File: config.mk
export PLATFORM = ihp-sg13g2
export DESIGN_NAME = fetch_stage
export DESIGN_NICKNAME = d
export VERILOG_FILES = /design/src/rtl/fetch_stage.sv
export SDC_FILE = /design/constraint.sdc
export NUM_CORES = 1
export LEC_CHECK = 0
export BUFFER_PORTS_ARGS = -buffer_cell sg13g2_buf_2
export CORE_MARGIN = 30
export CORE_UTILIZATION = 42
export DETAILED_ROUTE_END_ITERATION = 8
export GPL_ROUTABILITY_DRIVEN = 0
export GPL_TIMING_DRIVEN = 0
export PLACE_DENSITY_LB_ADDON = 0.15
export SLEW_MARGIN = 40
export SYNTH_ARGS = -nofsm -noshare
export SYNTH_HDL_FRONTEND = slang
export SYNTH_SLANG_ARGS = --single-unit
export TNS_END_PERCENT = 1
File: constraint.sdc
create_clock -name Clk -period 1.1 [get_ports Clk]
set_input_delay 0.165 -clock Clk [delete_from_list [all_inputs] [get_ports Clk]]
set_output_delay 0.165 -clock Clk [all_outputs]
set_load 0.01 [all_outputs]
File: src/rtl/fetch_stage.sv
// rtl/fetch_stage.sv - instruction fetch stage: PC register, ROM addressing and IF/ID boundary register
module fetch_stage #(
    parameter int ADDR_W   = 8,
    parameter int RESET_PC = 0,
    parameter int COUNT_W  = 16
) (
    input  logic               Clk,
    input  logic               Reset,
    input  logic               IF_ID_enable,
    input  logic               branch_taken,
    input  logic [31:0]        branch_target,
    input  logic [31:0]        IF_instruction,
    output logic [31:0]        IF_PC,
    output logic [31:0]        ID_instruction,
    output logic [31:0]        ID_PC,
    output logic [31:0]        ID_PC_plus4,
    output logic               ID_valid,
    output logic [COUNT_W-1:0] fetch_count
);

    // PC state is kept at ROM width; the 32-bit views are zero-extended.
    logic [ADDR_W-1:0] pc;
    logic [ADDR_W-1:0] pc_plus4;
    logic [ADDR_W-1:0] id_pc;
    logic [ADDR_W-1:0] id_pc_plus4;

    assign pc_plus4 = pc + ADDR_W'(4);

    always_ff @(posedge Clk) begin
        if (Reset) begin
            pc             <= ADDR_W'(RESET_PC);
            ID_instruction <= '0;
            id_pc          <= '0;
            id_pc_plus4    <= '0;
            ID_valid       <= 1'b0;
            fetch_count    <= '0;
        end else if (branch_taken) begin
            // Redirect and flush; the bubble keeps the old ID_PC fields.
            pc             <= {branch_target[ADDR_W-1:2], 2'b00};
            ID_instruction <= '0;
            ID_valid       <= 1'b0;
        end else if (IF_ID_enable) begin
            pc             <= pc_plus4;
            ID_instruction <= IF_instruction;
            id_pc          <= pc;
            id_pc_plus4    <= pc_plus4;
            ID_valid       <= 1'b1;
            fetch_count    <= fetch_count + COUNT_W'(1);
        end
    end

    assign IF_PC       = 32'(pc);
    assign ID_PC       = 32'(id_pc);
    assign ID_PC_plus4 = 32'(id_pc_plus4);

endmodule

==> results, run 1 <==
- The worst register-to-register path has a setup slack of 20 ps.
- In this run, flip-flops and latches consume 58.9% of the power.
- The cell area after synthesis is 6220 um2.
- Using the TritonRoute via totals, the vias-per-cell ratio works out to 4.43.
- The number of antenna violations at the first check in global routing is 0.
- The worst setup path is captured at a flip-flop.
- Combinational logic is responsible for 9.3% of the overall power.
- The mean instance size in the synthesized netlist is 15.3 um2.
- The count of warnings emitted by yosys is 1.
- In this run, distinct cell masters in the synthesized netlist total 28.
- The initial cell density of the core is 42.4%.
- The share of the clock period used by the worst path after layout is 98.4%.
- In the post-synthesis netlist, the biggest area contributors are dfrbpq_1, buf_1, a21oi_1, nand2_1, nand2b_1.
- The Metal2 layer usage reported by global route is 16.4%.
- After synthesis, the largest family of logic cells by area is simple AND/OR/NAND/NOR gates.
- The final route contains 3,255 vias.
- For this run, the share of the core covered by cells in the final layout is 63.1%.
- The final critical-path setup slack is 17.7 ps.
- The final reports fail on fanout limit.
- Synthesis produced a netlist whose cell count is 406.
- The total placed instance area is 8360 um2.
- Subtracting the final worst setup slack from the clock period gives 1080 ps.
- The instance count after placement with tap cells included is 674.
- The top cell type's share of synthesized area is 52.8%.
- For this run, global-route usage on Metal4 was measured as 0%.
- During placement, the flow inserted port buffers numbering 106.
- For this run, design rule violations remaining after detail routing come to 0.
- Setup repair after global routing could not meet its margin everywhere.
- Detailed placement finished with a half-perimeter wire length of 14.4 mm.
- STA puts the critical path data arrival time at 1280 ps.
- The wire length of the first global-routing pass is 25.2 mm.
- During I/O placement, the number of pins put on the boundary was 213.
- The routed length on Metal2 is 8.88 mm.
- The total design power is 0.00580 W.
- The run finished, with violations left.
- Of the total power, the share spent switching nets is 18.0%.
- Summed over all cells, the static leakage comes to 389 nW.
- The relative area change from synthesis to final layout is 48.9%.
- Sequential elements use 52.8% of the synthesized area.
- The final count of hold timing violations was 0.
- The H-tree was split into 4 levels.
- The highest net fanout along the worst path is 4.
- The routed length on Metal3 is 8.27 mm.
- The type of the worst setup path is flip-flop to flip-flop.
- OpenSTA, run right after detailed placement, puts the worst setup slack at -494 ps.
- The total overflow left after global routing is 0.
- The synthesized design contains 67 register bits.
- The startpoint type of the worst setup path is a flip-flop.
- The total routed wirelength is 17.4 mm.
- The net switching component of the power is 0.00104 W.
- The compound-cell area share of the yosys netlist is 9.59%.
- The die covers 33,000 um2.
- Clock tree synthesis inserted a total of 17 buffers.
- The post-route netlist has 20.0% of its cells at a drive strength greater than 1.
- Derived from the worst setup path, the maximum achievable clock frequency is 924 MHz.
- The number of design-rule violations left by the first detailed-router iteration is 141.
- For the pin with the worst max-slew slack, the measured transition is 187 ps.
- The number of filler cells placed in the layout is 784.
- Clock tree synthesis selected as its root buffer the cell buf_4.
- The number of global-route vias before repair is 3,473.
- The biggest area contributor in the post-synthesis netlist is dfrbpq_1.
- The total non-filler cell area in the finished layout is 9270 um2.
- The tree built by TritonCTS fans out to 67 sinks.
- The number of detailed-route iterations in the first pass is 4.
- The number of maximum-capacitance constraint violations is 0.
- The fraction of synthesized cell area in xor and xnor cells is 4.20%.
- The global routing's busiest layer is Metal2.
- Power spread over the standard cell area amounts to 626 nW/um2.
- The area fraction in and, or, nand and nor cells after synthesis is 20.5%.
- Entering global routing, the biggest net connects 17 pins.
- Measured along the y axis, the die boundary spans 182 um.
- At the later pin of the worst-skew pair, clock insertion delay measures 330 ps.
- After detailed routing, the average wire length per cell comes to 23.7 um.
- The total global-route track usage is 6.99%.
- The floorplan has 32 rows.
- The core region is 14,700 um2.
- The clock tree skew after final layout is 3.01 ps.
- The final layout contains 791 nets.
- The clock slew seen by the registers of the worst setup and hold paths is 30 ps.
- Excluding fillers, the count of instances in the completed layout stands at 734.
- The clock network accounts for 31.8% of the total power.
- The number of inserted diodes is 0.
- Wire segments on Metal4 add up to 216 um in the final route.
- The CTS tree is done.
- The die is 182 um wide.
- Data on the critical path is required at its endpoint by 1300 ps.
- Across the VDD grid, the largest voltage drop is 11.8 mV.
- The Metal3 capacity usage during global routing is 12.1%.
- The remaining antenna violation count is 0.
- Headroom to the max-slew limit came out at 92.5%.
- Internal power comes to 0.00476 W.
- In this run the worst hold path is classified as input pin to flip-flop.
- The number of max-slew violations in the final report is 0.
- The proportion of synthesized area in mux cells is 0.292%.
- The number of tapcells is 0.
- Counting along the longest clock path gives a buffer depth of 2.
- The final count of negative-setup-slack endpoints is 0.
- The max-fanout violation count came to 1.
[layout make-up]
type                       instances  area (um2)  area share (%)
inverter                           6        32.7           0.352
sequential                        67        3290            35.5
clock buffer                      17         392            4.23
timing repair buffer             155        1520            16.4
buffer                            99         748            8.07
clock inverter                    13        70.8           0.764
tie                              145        1050            11.4
multi-input combinational        232        2170            23.4
[path summary, 6_finish.rpt]
check,to,depth (start not counted),start
hold reg to reg,id_pc[3]$_SDFFE_PP0P_,2,id_pc[3]$_SDFFE_PP0P_
setup / recovery,fetch_count[14]$_SDFFE_PP0P_,6,fetch_count[4]$_SDFFE_PP0P_
setup reg to reg,fetch_count[14]$_SDFFE_PP0P_,6,fetch_count[4]$_SDFFE_PP0P_
hold / removal,pc[3]$_SDFFE_PP0P_,3,branch_target[3]
[layer usage]
metal / up-vias / part of all wire (%)
Metal5: - / 0
Metal4: 0 / 1.2
Metal3: 31 / 48
Metal2: 1431 / 51
Metal1: 1793 / -
[worst max-delay path, cell delays in order, from the launching register on]
cell and delay, ps:
dfrbpq_2 200, nand4_1 170, buf_2 130, nor4_2 160, buf_2 130, nand4_1 90, a21oi_1 80
[registers in the layout (all words and copies together) (netlist names)]
| signal | flops |
|---|---|
| fetch_count | 16 |
| pc | 6 |
| id_pc | 6 |
| ID_valid | 1 |
| id_pc_plus4 | 6 |
| ID_instruction | 32 |
[Yosys cell counts]
master    instances
tiehi             1
nor2_1           18
and4_1            2
xnor2_1           9
nor3_1            4
tielo             1
o21ai_1           9
xor2_1            9
nand2_1          61
nand2b_2          1
nor4_1            1
or4_2             1
buf_2             5
a21oi_1          54
buf_4             2
a21o_1            2
buf_1            92
nand4_1           6
or3_1             5
inv_1             6
nand3_1          10
mux2_1            1
and2_1            2
nor2b_1           2
nor4_2            1
dfrbpq_1         67
nand2b_1         33
nor3_2            1
[through the flow]
step,hold WS [ps],TNS (ps)
final,12.6,0
after global routing,0.817,-383
after detailed placement,289,-13200
after floorplan,267,0
after global placement,285,-88.1
after CTS,0.390,0
[placed cells by master, fill, tap and decap left out, drive strengths merged]
cell / n
and2: 2
a21o: 2
nand4: 6
buf: 251
nor4: 2
or3: 5
dfrbpq: 67
tiehi: 67
dlygate4sd3: 20
inv: 19
o21ai: 9
nor2: 18
tielo: 78
or4: 1
xor2: 9
xnor2: 9
mux2: 1
nor3: 5
nand2b: 34
nand3: 10
nand2: 61
nor2b: 2
and4: 2
a21oi: 54
[what timing repair did]
action,CTS,global route
resized for setup,7,7
endpoints found under the setup margin,17,17
gates cloned,0,0
setup buffers,3,7
hold buffers,14,6
pin swaps,2,7
endpoints found under the hold margin,14,6
[power groups by stage]
stage / clock network (W) / logic, W / registers (W)
6_report: 0.00185 / 0.000539 / 0.00342
5_1_grt: 0.00198 / 0.000605 / 0.00342
4_1_cts: 0.00188 / 0.000489 / 0.00342
3_5_place_dp: 0 / 0.000454 / 0.00345
3_3_place_gp: 0 / 0.000435 / 0.00345
2_1_floorplan: 0 / 0.000272 / 0.00346
[cell families (layout without fill, tap and decap cells)]
logic type                count (synthesis)  count (layout)
buffers and inverters                   105             290
muxes                                     1               1
other                                     2             145
AOI/OAI and AO/OA                        65              65
and+or+nand+nor                         148             148
xor gates and xnor gates                 18              18
DFF                                      67              67
(Power assumes the default switching activity.)
==> run 2, diff against run 1 <==
--- a/config.mk
+++ b/config.mk
@@ -7,7 +7,7 @@
 export LEC_CHECK = 0
 export BUFFER_PORTS_ARGS = -buffer_cell sg13g2_buf_2
 export CORE_MARGIN = 30
-export CORE_UTILIZATION = 42
+export CORE_UTILIZATION = 46
 export DETAILED_ROUTE_END_ITERATION = 8
 export GPL_ROUTABILITY_DRIVEN = 0
 export GPL_TIMING_DRIVEN = 0
==> constraint.sdc (replaced) <==
create_clock -name Clk -period 1 [get_ports Clk]
set_input_delay 0.15 -clock Clk [delete_from_list [all_inputs] [get_ports Clk]]
set_output_delay 0.15 -clock Clk [all_outputs]
set_load 0.01 [all_outputs]
==> results, run 2 (synthesis results as in run 1) <==
- The library cell used most frequently in the layout, excluding fill and tap cells, is buf_2.
- The number of buffers inserted by port buffering is 106 (unchanged).
- The post-route non-filler standard cell count is 742 (+1.1%).
- The floorplan core area is 13,100 um2 (-11%).
- The number of flip-flops in the largest register is 32 (unchanged).
- The number of standard-cell rows in the floorplan is 30 (-6.3%).
- The number of design-rule violations left by the first detailed-router iteration came to 193 (+37%).
- The instance count after placement with tap cells included was 674 (unchanged).
- The number of detailed-route iterations in the first pass is 4 (unchanged).
- The final critical-path setup slack is -48.2 ps (-65.9 ps).
- The worst hold slack after final layout is 18.5 ps (+5.91 ps).
- The max-fanout violation count was 1 (unchanged).
- The final reports fail on fanout limit, setup timing.
- The share of layout cells above drive strength 1 is 20.6% (+0.59 points).
- The leakage power summed over all cells is 288 nW (-26%).
- The total DRC errors in the routed layout is 0 (unchanged).
- The maximum level of the CTS H-tree is 4 (unchanged).
- The die footprint is 31,100 um2 (-5.9%).
- The transition time of the tightest slew-check pin is 191 ps (+4.39 ps).
- The worst path required time is 1210 ps (-90 ps).
- The critical path goes through nand4_1 > buf_4 > or4_2 > nor3_2 > mux2_1.
- The worst setup path is captured at a flip-flop.
- The number of tapcells is 0 (unchanged).
- The total vias in the final route is 3,339 (+2.6%).
- The buffer type at the clock tree root is buf_4.
- The number of buffers created by CTS is 17 (unchanged).
- The clock tree skew after final layout is 4.57 ps (+1.56 ps).
- For this design, the slowest cell found on the critical path is or4_2.
- The highest net fanout along the worst path was 5 (+1).
- The library cells used most frequently in the layout, excluding fill and tap cells, are buf_2, buf_1, tielo.
- The number of maximum-capacitance constraint violations came to 0 (unchanged).
- The number of filler cells placed in the layout came to 609 (-22%).
- The final count of hold timing violations is 0 (unchanged).
- The final critical path time including I/O delays and setup was 1050 ps (-34.1 ps).
- The total design power was 0.00642 W (+11%).
- The signal arrival time at the worst endpoint is 1260 ps (-20 ps).
- The y dimension of the die is 176 um (-3.0%).
- The number of max-slew violations in the final report was 0 (unchanged).
- The sum of buffers and inverters on the critical path is 1 (-1).
- The register with the most flip-flops is ID_instruction.
- The CTS tree is done.
- The footprint of the multi-input gates was 2160 um2 (about the same).
- The initial cell density of the core is 47.4% (+5.1 points).
- The net total in the final layout was 799 (+1.0%).
- The total placed instance area is 8360 um2 (about the same).
- The total non-filler cell area in the finished layout is 9530 um2 (+2.8%).
- The clock slew seen by the registers of the worst setup and hold paths is 30 ps (about the same).
- The total area of sequential cells is 3300 um2 (+0.22%).
- The peak ir drop on the vdd network came to 14.4 mV (+23%).
- The detail-routed via count per cell was 4.50 (+1.5%).
- The type of the worst setup path is flip-flop to flip-flop.
- The largest registers in the layout are ID_instruction (32), fetch_count (16).
- The total congestion overflow after global routing is 0 (unchanged).
- The largest net degree at the start of global routing was 17 (unchanged).
- From synthesis to final layout, the design area changed by 53.1%.
- Setup repair after global routing could not meet its margin everywhere.
- The setup TNS is -64.7 ps (-64.7 ps).
- The wire length of the first global-routing pass was 26.3 mm (+4.1%).
- Broken down by cell family, the worst path's largest delay share belongs to simple AND/OR/NAND/NOR gates.
- The insertion delay of the later-clocked pin in the worst-skew pair is 330 ps (about the same).
- The share of the clock period used by the worst path after layout is 105% (+6.4 points).
- The peak clock frequency supported by timing came to 954 MHz (+3.3%).
- The kind of path behind the tightest hold check is input pin to flip-flop.
- The I/O pin count came to 213 (unchanged).
- The average detailed-routed wire length per instance came to 24.5 um (+3.6%).
- The number of inserted diodes came to 0 (unchanged).
- The total global-route track usage is 7.86% (+0.87 points).
- The final HPWL from detailed placement was 14.3 mm (-0.67%).
- The highest cell delay on the worst timing path came to 240 ps (+40 ps).
- The number of antenna violations at the first check in global routing came to 0 (unchanged).
- The final count of negative-setup-slack endpoints is 3 (+3).
- The remaining antenna violation count is 0 (unchanged).
- The number of global-route vias before repair is 3,428 (-1.3%).
- The clock sink count was 67 (unchanged).
- The die span in x is 176 um (-3.0%).
- The maximum root-to-sink buffer count is 2 (unchanged).
- The headroom to the max-slew limit came to 92.4% (-0.18 points).
- The power density over the cells was 674 nW/um2 (+7.6%).
- The run finished, with violations left.
- The worst setup path is launched from a flip-flop.
- The total routed wirelength is 18.2 mm (+4.7%).
-- run 2: cell types whose count changed in the layout (fill, tap and decap cells not counted) --
cell,previous run,this run
buf_4,5,6
nor2b_1,2,1
nor2b_2,0,1
a21oi_2,0,1
buf_8,16,19
buf_1,115,106
dlygate4sd3_1,20,36
a21oi_1,54,53
dfrbpq_2,4,8
nor4_1,0,1
dfrbpq_1,63,59
buf_2,115,112
nor4_2,2,1
-- run 2: layout make-up --
| class | instances | share of cell area, % |
|---|---|---|
| sequential | 67 | 34.6 |
| clock buffer | 17 | 4.11 |
| clock inverter | 13 | 0.743 |
| inverter | 6 | 0.343 |
| multi-input combinational | 232 | 22.7 |
| buffer | 98 | 8.00 |
| timing repair buffer | 164 | 18.4 |
| tie | 145 | 11.0 |
-- run 2: stage by stage --
step | setup WS (ps) | utilization [%]
2_1_floorplan | -49.0 | -
3_3_place_gp | -127 | 62.7
3_5_place_dp | -561 | 63.8
4_1_cts | -52.7 | 72.3
5_1_grt | -96.6 | 72.6
6_report | -48.2 | 72.6
-- run 2: timing repair --
item	4_1_cts	5_1_grt
hold buffers	36	0
setup buffers	3	0
setup endpoints to repair	24	19
endpoints found under the hold margin	36	0
resized for setup	10	13
pin swaps	6	5
-- run 2: worst paths after layout --
path | startpoint | end | slack, ps | cells past startpoint
worst min register to register | ID_valid$_SDFFE_PP0P_ | ID_valid$_SDFFE_PP0P_ | 300 | 2
worst max-delay path | fetch_count[3]$_SDFFE_PP0P_ | fetch_count[15]$_SDFFE_PP0P_ | -50 | 5
worst min-delay path | branch_target[6] | pc[6]$_SDFFE_PP0P_ | 20 | 3
worst max register to register | fetch_count[3]$_SDFFE_PP0P_ | fetch_count[15]$_SDFFE_PP0P_ | -50 | 5
-- run 2: power by group --
group          switching [W]  total (W)  internal [W]
clock network       0.000769    0.00201       0.00124
registers          0.0000362    0.00376       0.00373
logic               0.000336   0.000642      0.000306
total                0.00114    0.00642       0.00527
-- run 2: routing by layer --
metal / up-vias / wire, um / global-route usage (%) / share of wire [%]
Metal1: 1819 / - / - / -
Metal2: 1454 / 9730 / 19.7 / 53
Metal3: 66 / 8010 / 12.4 / 44
Metal4: 0 / 447 / 0.115 / 2.5
Metal5: - / 0 / 0 / 0
-- run 2: worst min-delay path, cell delays in order --
cell and delay [ps]:
buf_2 60, nor2_1 60, nor3_1 40
==> run 3, diff against run 2 <==
--- a/config.mk
+++ b/config.mk
@@ -6,8 +6,10 @@
 export NUM_CORES = 1
 export LEC_CHECK = 0
 export BUFFER_PORTS_ARGS = -buffer_cell sg13g2_buf_2
+export CELL_PAD_IN_SITES_DETAIL_PLACEMENT = 1
+export CELL_PAD_IN_SITES_GLOBAL_PLACEMENT = 1
 export CORE_MARGIN = 30
-export CORE_UTILIZATION = 46
+export CORE_UTILIZATION = 34
 export DETAILED_ROUTE_END_ITERATION = 8
 export GPL_ROUTABILITY_DRIVEN = 0
 export GPL_TIMING_DRIVEN = 0
==> results, run 3 (synthesis results as in run 1) <==
- The flow ran to the end, but the final reports show violations.
- The final reports fail on fanout limit, setup timing.
- The share of layout cells above drive strength 1 is 20.3% (-0.32 points).
- The sum of buffers and inverters on the critical path is 1 (unchanged).
- The number of max-slew violations in the final report is 0 (unchanged).
- The slowest stage of the critical path is the or4_2 cell.
- Walking the worst path, the cells encountered are nand4_1 > buf_2 > or4_2 > nor3_2 > mux2_1.
- TritonCTS built the clock tree.
- Leaving out fill and tap cells, the most frequent cells in the layout are buf_2, buf_1, tielo.
- The highest net fanout along the worst path is 7 (+2).
- The switching share of power is 18.5% (+0.66 points).
- The total non-filler cell area in the finished layout is 9520 um2 (about the same).
- The number of cell instances on the worst register-to-register path is 5 (unchanged).
- The insertion delay of the later-clocked pin in the worst-skew pair is 330 ps (about the same).
- The detail-routed via count per cell came to 4.35 (-3.2%).
- The buffer type at the clock tree root is buf_4.
- The final HPWL from detailed placement is 15.7 mm (+10%).
- The total routed wirelength is 19.6 mm (+7.6%).
- The setup TNS is -333 ps (-268 ps).
- The power density over the cells is 681 nW/um2 (+1.1%).
- The total global-route track usage is 6.83% (-1.0 points).
- The nature of the critical path endpoint is a flip-flop.
- The minimum setup slack among reg-to-reg paths is -100 ps (-50 ps).
- The number of global-route vias before repair came to 3,615 (+5.5%).
- The peak ir drop on the vdd network came to 7.02 mV (-51%).
- The number of buffers created by CTS is 17 (unchanged).
- The most critical setup path has its endpoint at fetch_count[15]$_SDFFE_PP0P_.
- The relative area change from synthesis to final layout is 53.0% (about the same).
- The number of standard-cell rows in the floorplan is 35 (+17%).
- The average detailed-routed wire length per instance is 26.3 um (+7.3%).
- The library cell used most frequently in the layout, excluding fill and tap cells, is buf_2.
- The final count of negative-setup-slack endpoints came to 8 (+5).
- The total design power is 0.00649 W (+1.1%).
- The leakage power summed over all cells is 497 nW (+72%).
- The initial cell density of the core was 34.9% (-13 points).
- The die footprint is 38,100 um2 (+23%).
- The largest registers in the layout are ID_instruction (32), fetch_count (16).
- The clock share of power came to 32.1% (+0.7 points).
- The launching point of the worst reg2reg path is fetch_count[0]$_SDFFE_PP0P_.
- The headroom to the max-slew limit is 92.4% (about the same).
- The clock tree skew after final layout came to 1.45 ps (-3.12 ps).
- The reg-to-reg critical path endpoint is fetch_count[15]$_SDFFE_PP0P_.
- The transition time of the tightest slew-check pin is 190 ps (-0.967 ps).
- The y dimension of the die is 195 um (+11%).
- The net total in the final layout is 799 (unchanged).
- The max-fanout violation count was 1 (unchanged).
- Setup repair after global routing could not meet its margin everywhere.
- The highest cell delay on the worst timing path was 250 ps (about the same).
- The final critical-path setup slack is -101 ps (-52.6 ps).
- The register with the most flip-flops is ID_instruction.
- The worst setup path is launched from a flip-flop.
- The number of maximum-capacitance constraint violations is 0 (unchanged).
- The worst hold slack after final layout is 16.3 ps (-2.18 ps).
- The wire length of the first global-routing pass is 28.5 mm (+8.3%).
- The remaining antenna violation count was 0 (unchanged).
- The total vias in the final route is 3,240 (-3.0%).
- The number of flip-flops in the largest register is 32 (unchanged).
- The number of inserted diodes was 0 (unchanged).
- The largest net degree at the start of global routing came to 17 (unchanged).
- The worst path required time is 1210 ps (about the same).
- The total DRC errors in the routed layout is 0 (unchanged).
- The total congestion overflow after global routing is 0 (unchanged).
- The post-placement worst setup slack is -577 ps (-15.7 ps).
- The number of antenna violations at the first check in global routing is 0 (unchanged).
- The maximum level of the CTS H-tree was 4 (unchanged).
- The die span in x is 195 um (+11%).
- The type of the worst setup path is flip-flop to flip-flop.
- The share of the clock period used by the worst path after layout is 110% (+5.3 points).
- The clock slew seen by the registers of the worst setup and hold paths was 30 ps (about the same).
- The signal arrival time at the worst endpoint was 1310 ps (+50 ps).
- The maximum root-to-sink buffer count is 2 (unchanged).
- The number of tapcells is 0 (unchanged).
- The kind of path behind the tightest hold check is input pin to flip-flop.
- The internal power of the cells was 0.00529 W (+0.30%).
- The total placed instance area is 8360 um2 (unchanged).
- The number of design-rule violations left by the first detailed-router iteration is 103 (-47%).
- The combinational cell fraction of total power came to 10.0% (about the same).
- The floorplan core area is 17,800 um2 (+36%).
- The I/O pin count came to 213 (unchanged).
- The critical path starts at fetch_count[0]$_SDFFE_PP0P_.
- The final critical path time including I/O delays and setup is 1100 ps (+52.6 ps).
- The peak clock frequency supported by timing is 908 MHz (-4.8%).
- The net switching component of the power is 0.00120 W (+4.9%).
- The critical path depth in cells is 5 (unchanged).
- Broken down by cell family, the worst path's largest delay share belongs to simple AND/OR/NAND/NOR gates.
- The number of buffers inserted by port buffering is 106 (unchanged).
- The number of detailed-route iterations in the first pass is 4 (unchanged).
- The clock sink count is 67 (unchanged).
- The part of the total power dissipated in sequential elements was 57.9% (-0.7 points).
- The final count of hold timing violations is 0 (unchanged).
-- run 3: cell types whose count changed in the layout (fill, tap and decap cells not counted), sizes merged --
cell and change:
buf +3, dlygate4sd3 -1
-- run 3: worst register-to-register path: stages, from the launching register on --
cell and delay, ps:
dfrbpq_2 220, nand4_1 120, buf_2 120, or4_2 250, nor3_2 100, mux2_1 170
-- run 3: what timing repair did --
| item | 4_1_cts | 5_1_grt |
|---|---|---|
| resized for setup | 11 | 6 |
| setup endpoints to repair | 45 | 35 |
| pin swaps | 7 | 5 |
| setup buffers | 2 | 1 |
| hold endpoints to repair | 31 | 4 |
| hold buffers | 31 | 4 |
-- run 3: area by class of cell --
cell class,count,area [um2]
fillers,1295,8320
flip-flops and latches,67,3290
multi-input cells,232,2180
repair buffers,163,1730
tie cells,145,1050
plain buffers,99,757
clock buffers,19,406
clock inverters,13,70.8
inverters,6,32.7
-- run 3: how the worst min path moves through the flow --
stage,startpoint,end,slack [ps],cells past startpoint
3_3_place_gp,id_pc[7]$_SDFFE_PP0P_,id_pc[7]$_SDFFE_PP0P_,290,2
2_1_floorplan,branch_taken,pc[6]$_SDFFE_PP0P_,250,2
3_5_place_dp,id_pc_plus4[2]$_SDFFE_PP0P_,id_pc_plus4[2]$_SDFFE_PP0P_,290,2
4_1_cts,IF_instruction[14],ID_instruction[14]$_SDFFE_PP0P_,2,3
5_1_grt,branch_target[7],pc[7]$_SDFFE_PP0P_,2,3
6_report,IF_instruction[8],ID_instruction[8]$_SDFFE_PP0P_,20,3
-- run 3: layer usage --
layer	vias to the layer above	GRT usage (%)	routed length (um)
Metal5	-	0	0
Metal1	1820	-	-
Metal2	1408	16.8	10700
Metal4	0	0	46
Metal3	12	11.1	8830
-- run 3: stage by stage --
| stage | utilization, % | cells |
|---|---|---|
| global route | 53.4 | 744 |
| floorplan | - | 549 |
| finish | 53.4 | 744 |
| global placement | 46.1 | 655 |
| CTS | 52.8 | 739 |
| detailed placement | 46.9 | 674 |
-- run 3: power groups by stage --
stage,clock [W],sequential [W],combinational [W]
2_1_floorplan,0,0.00380,0.000300
5_1_grt,0.00227,0.00376,0.000726
4_1_cts,0.00214,0.00376,0.000596
3_5_place_dp,0,0.00379,0.000510
3_3_place_gp,0,0.00379,0.000485
6_report,0.00208,0.00376,0.000647
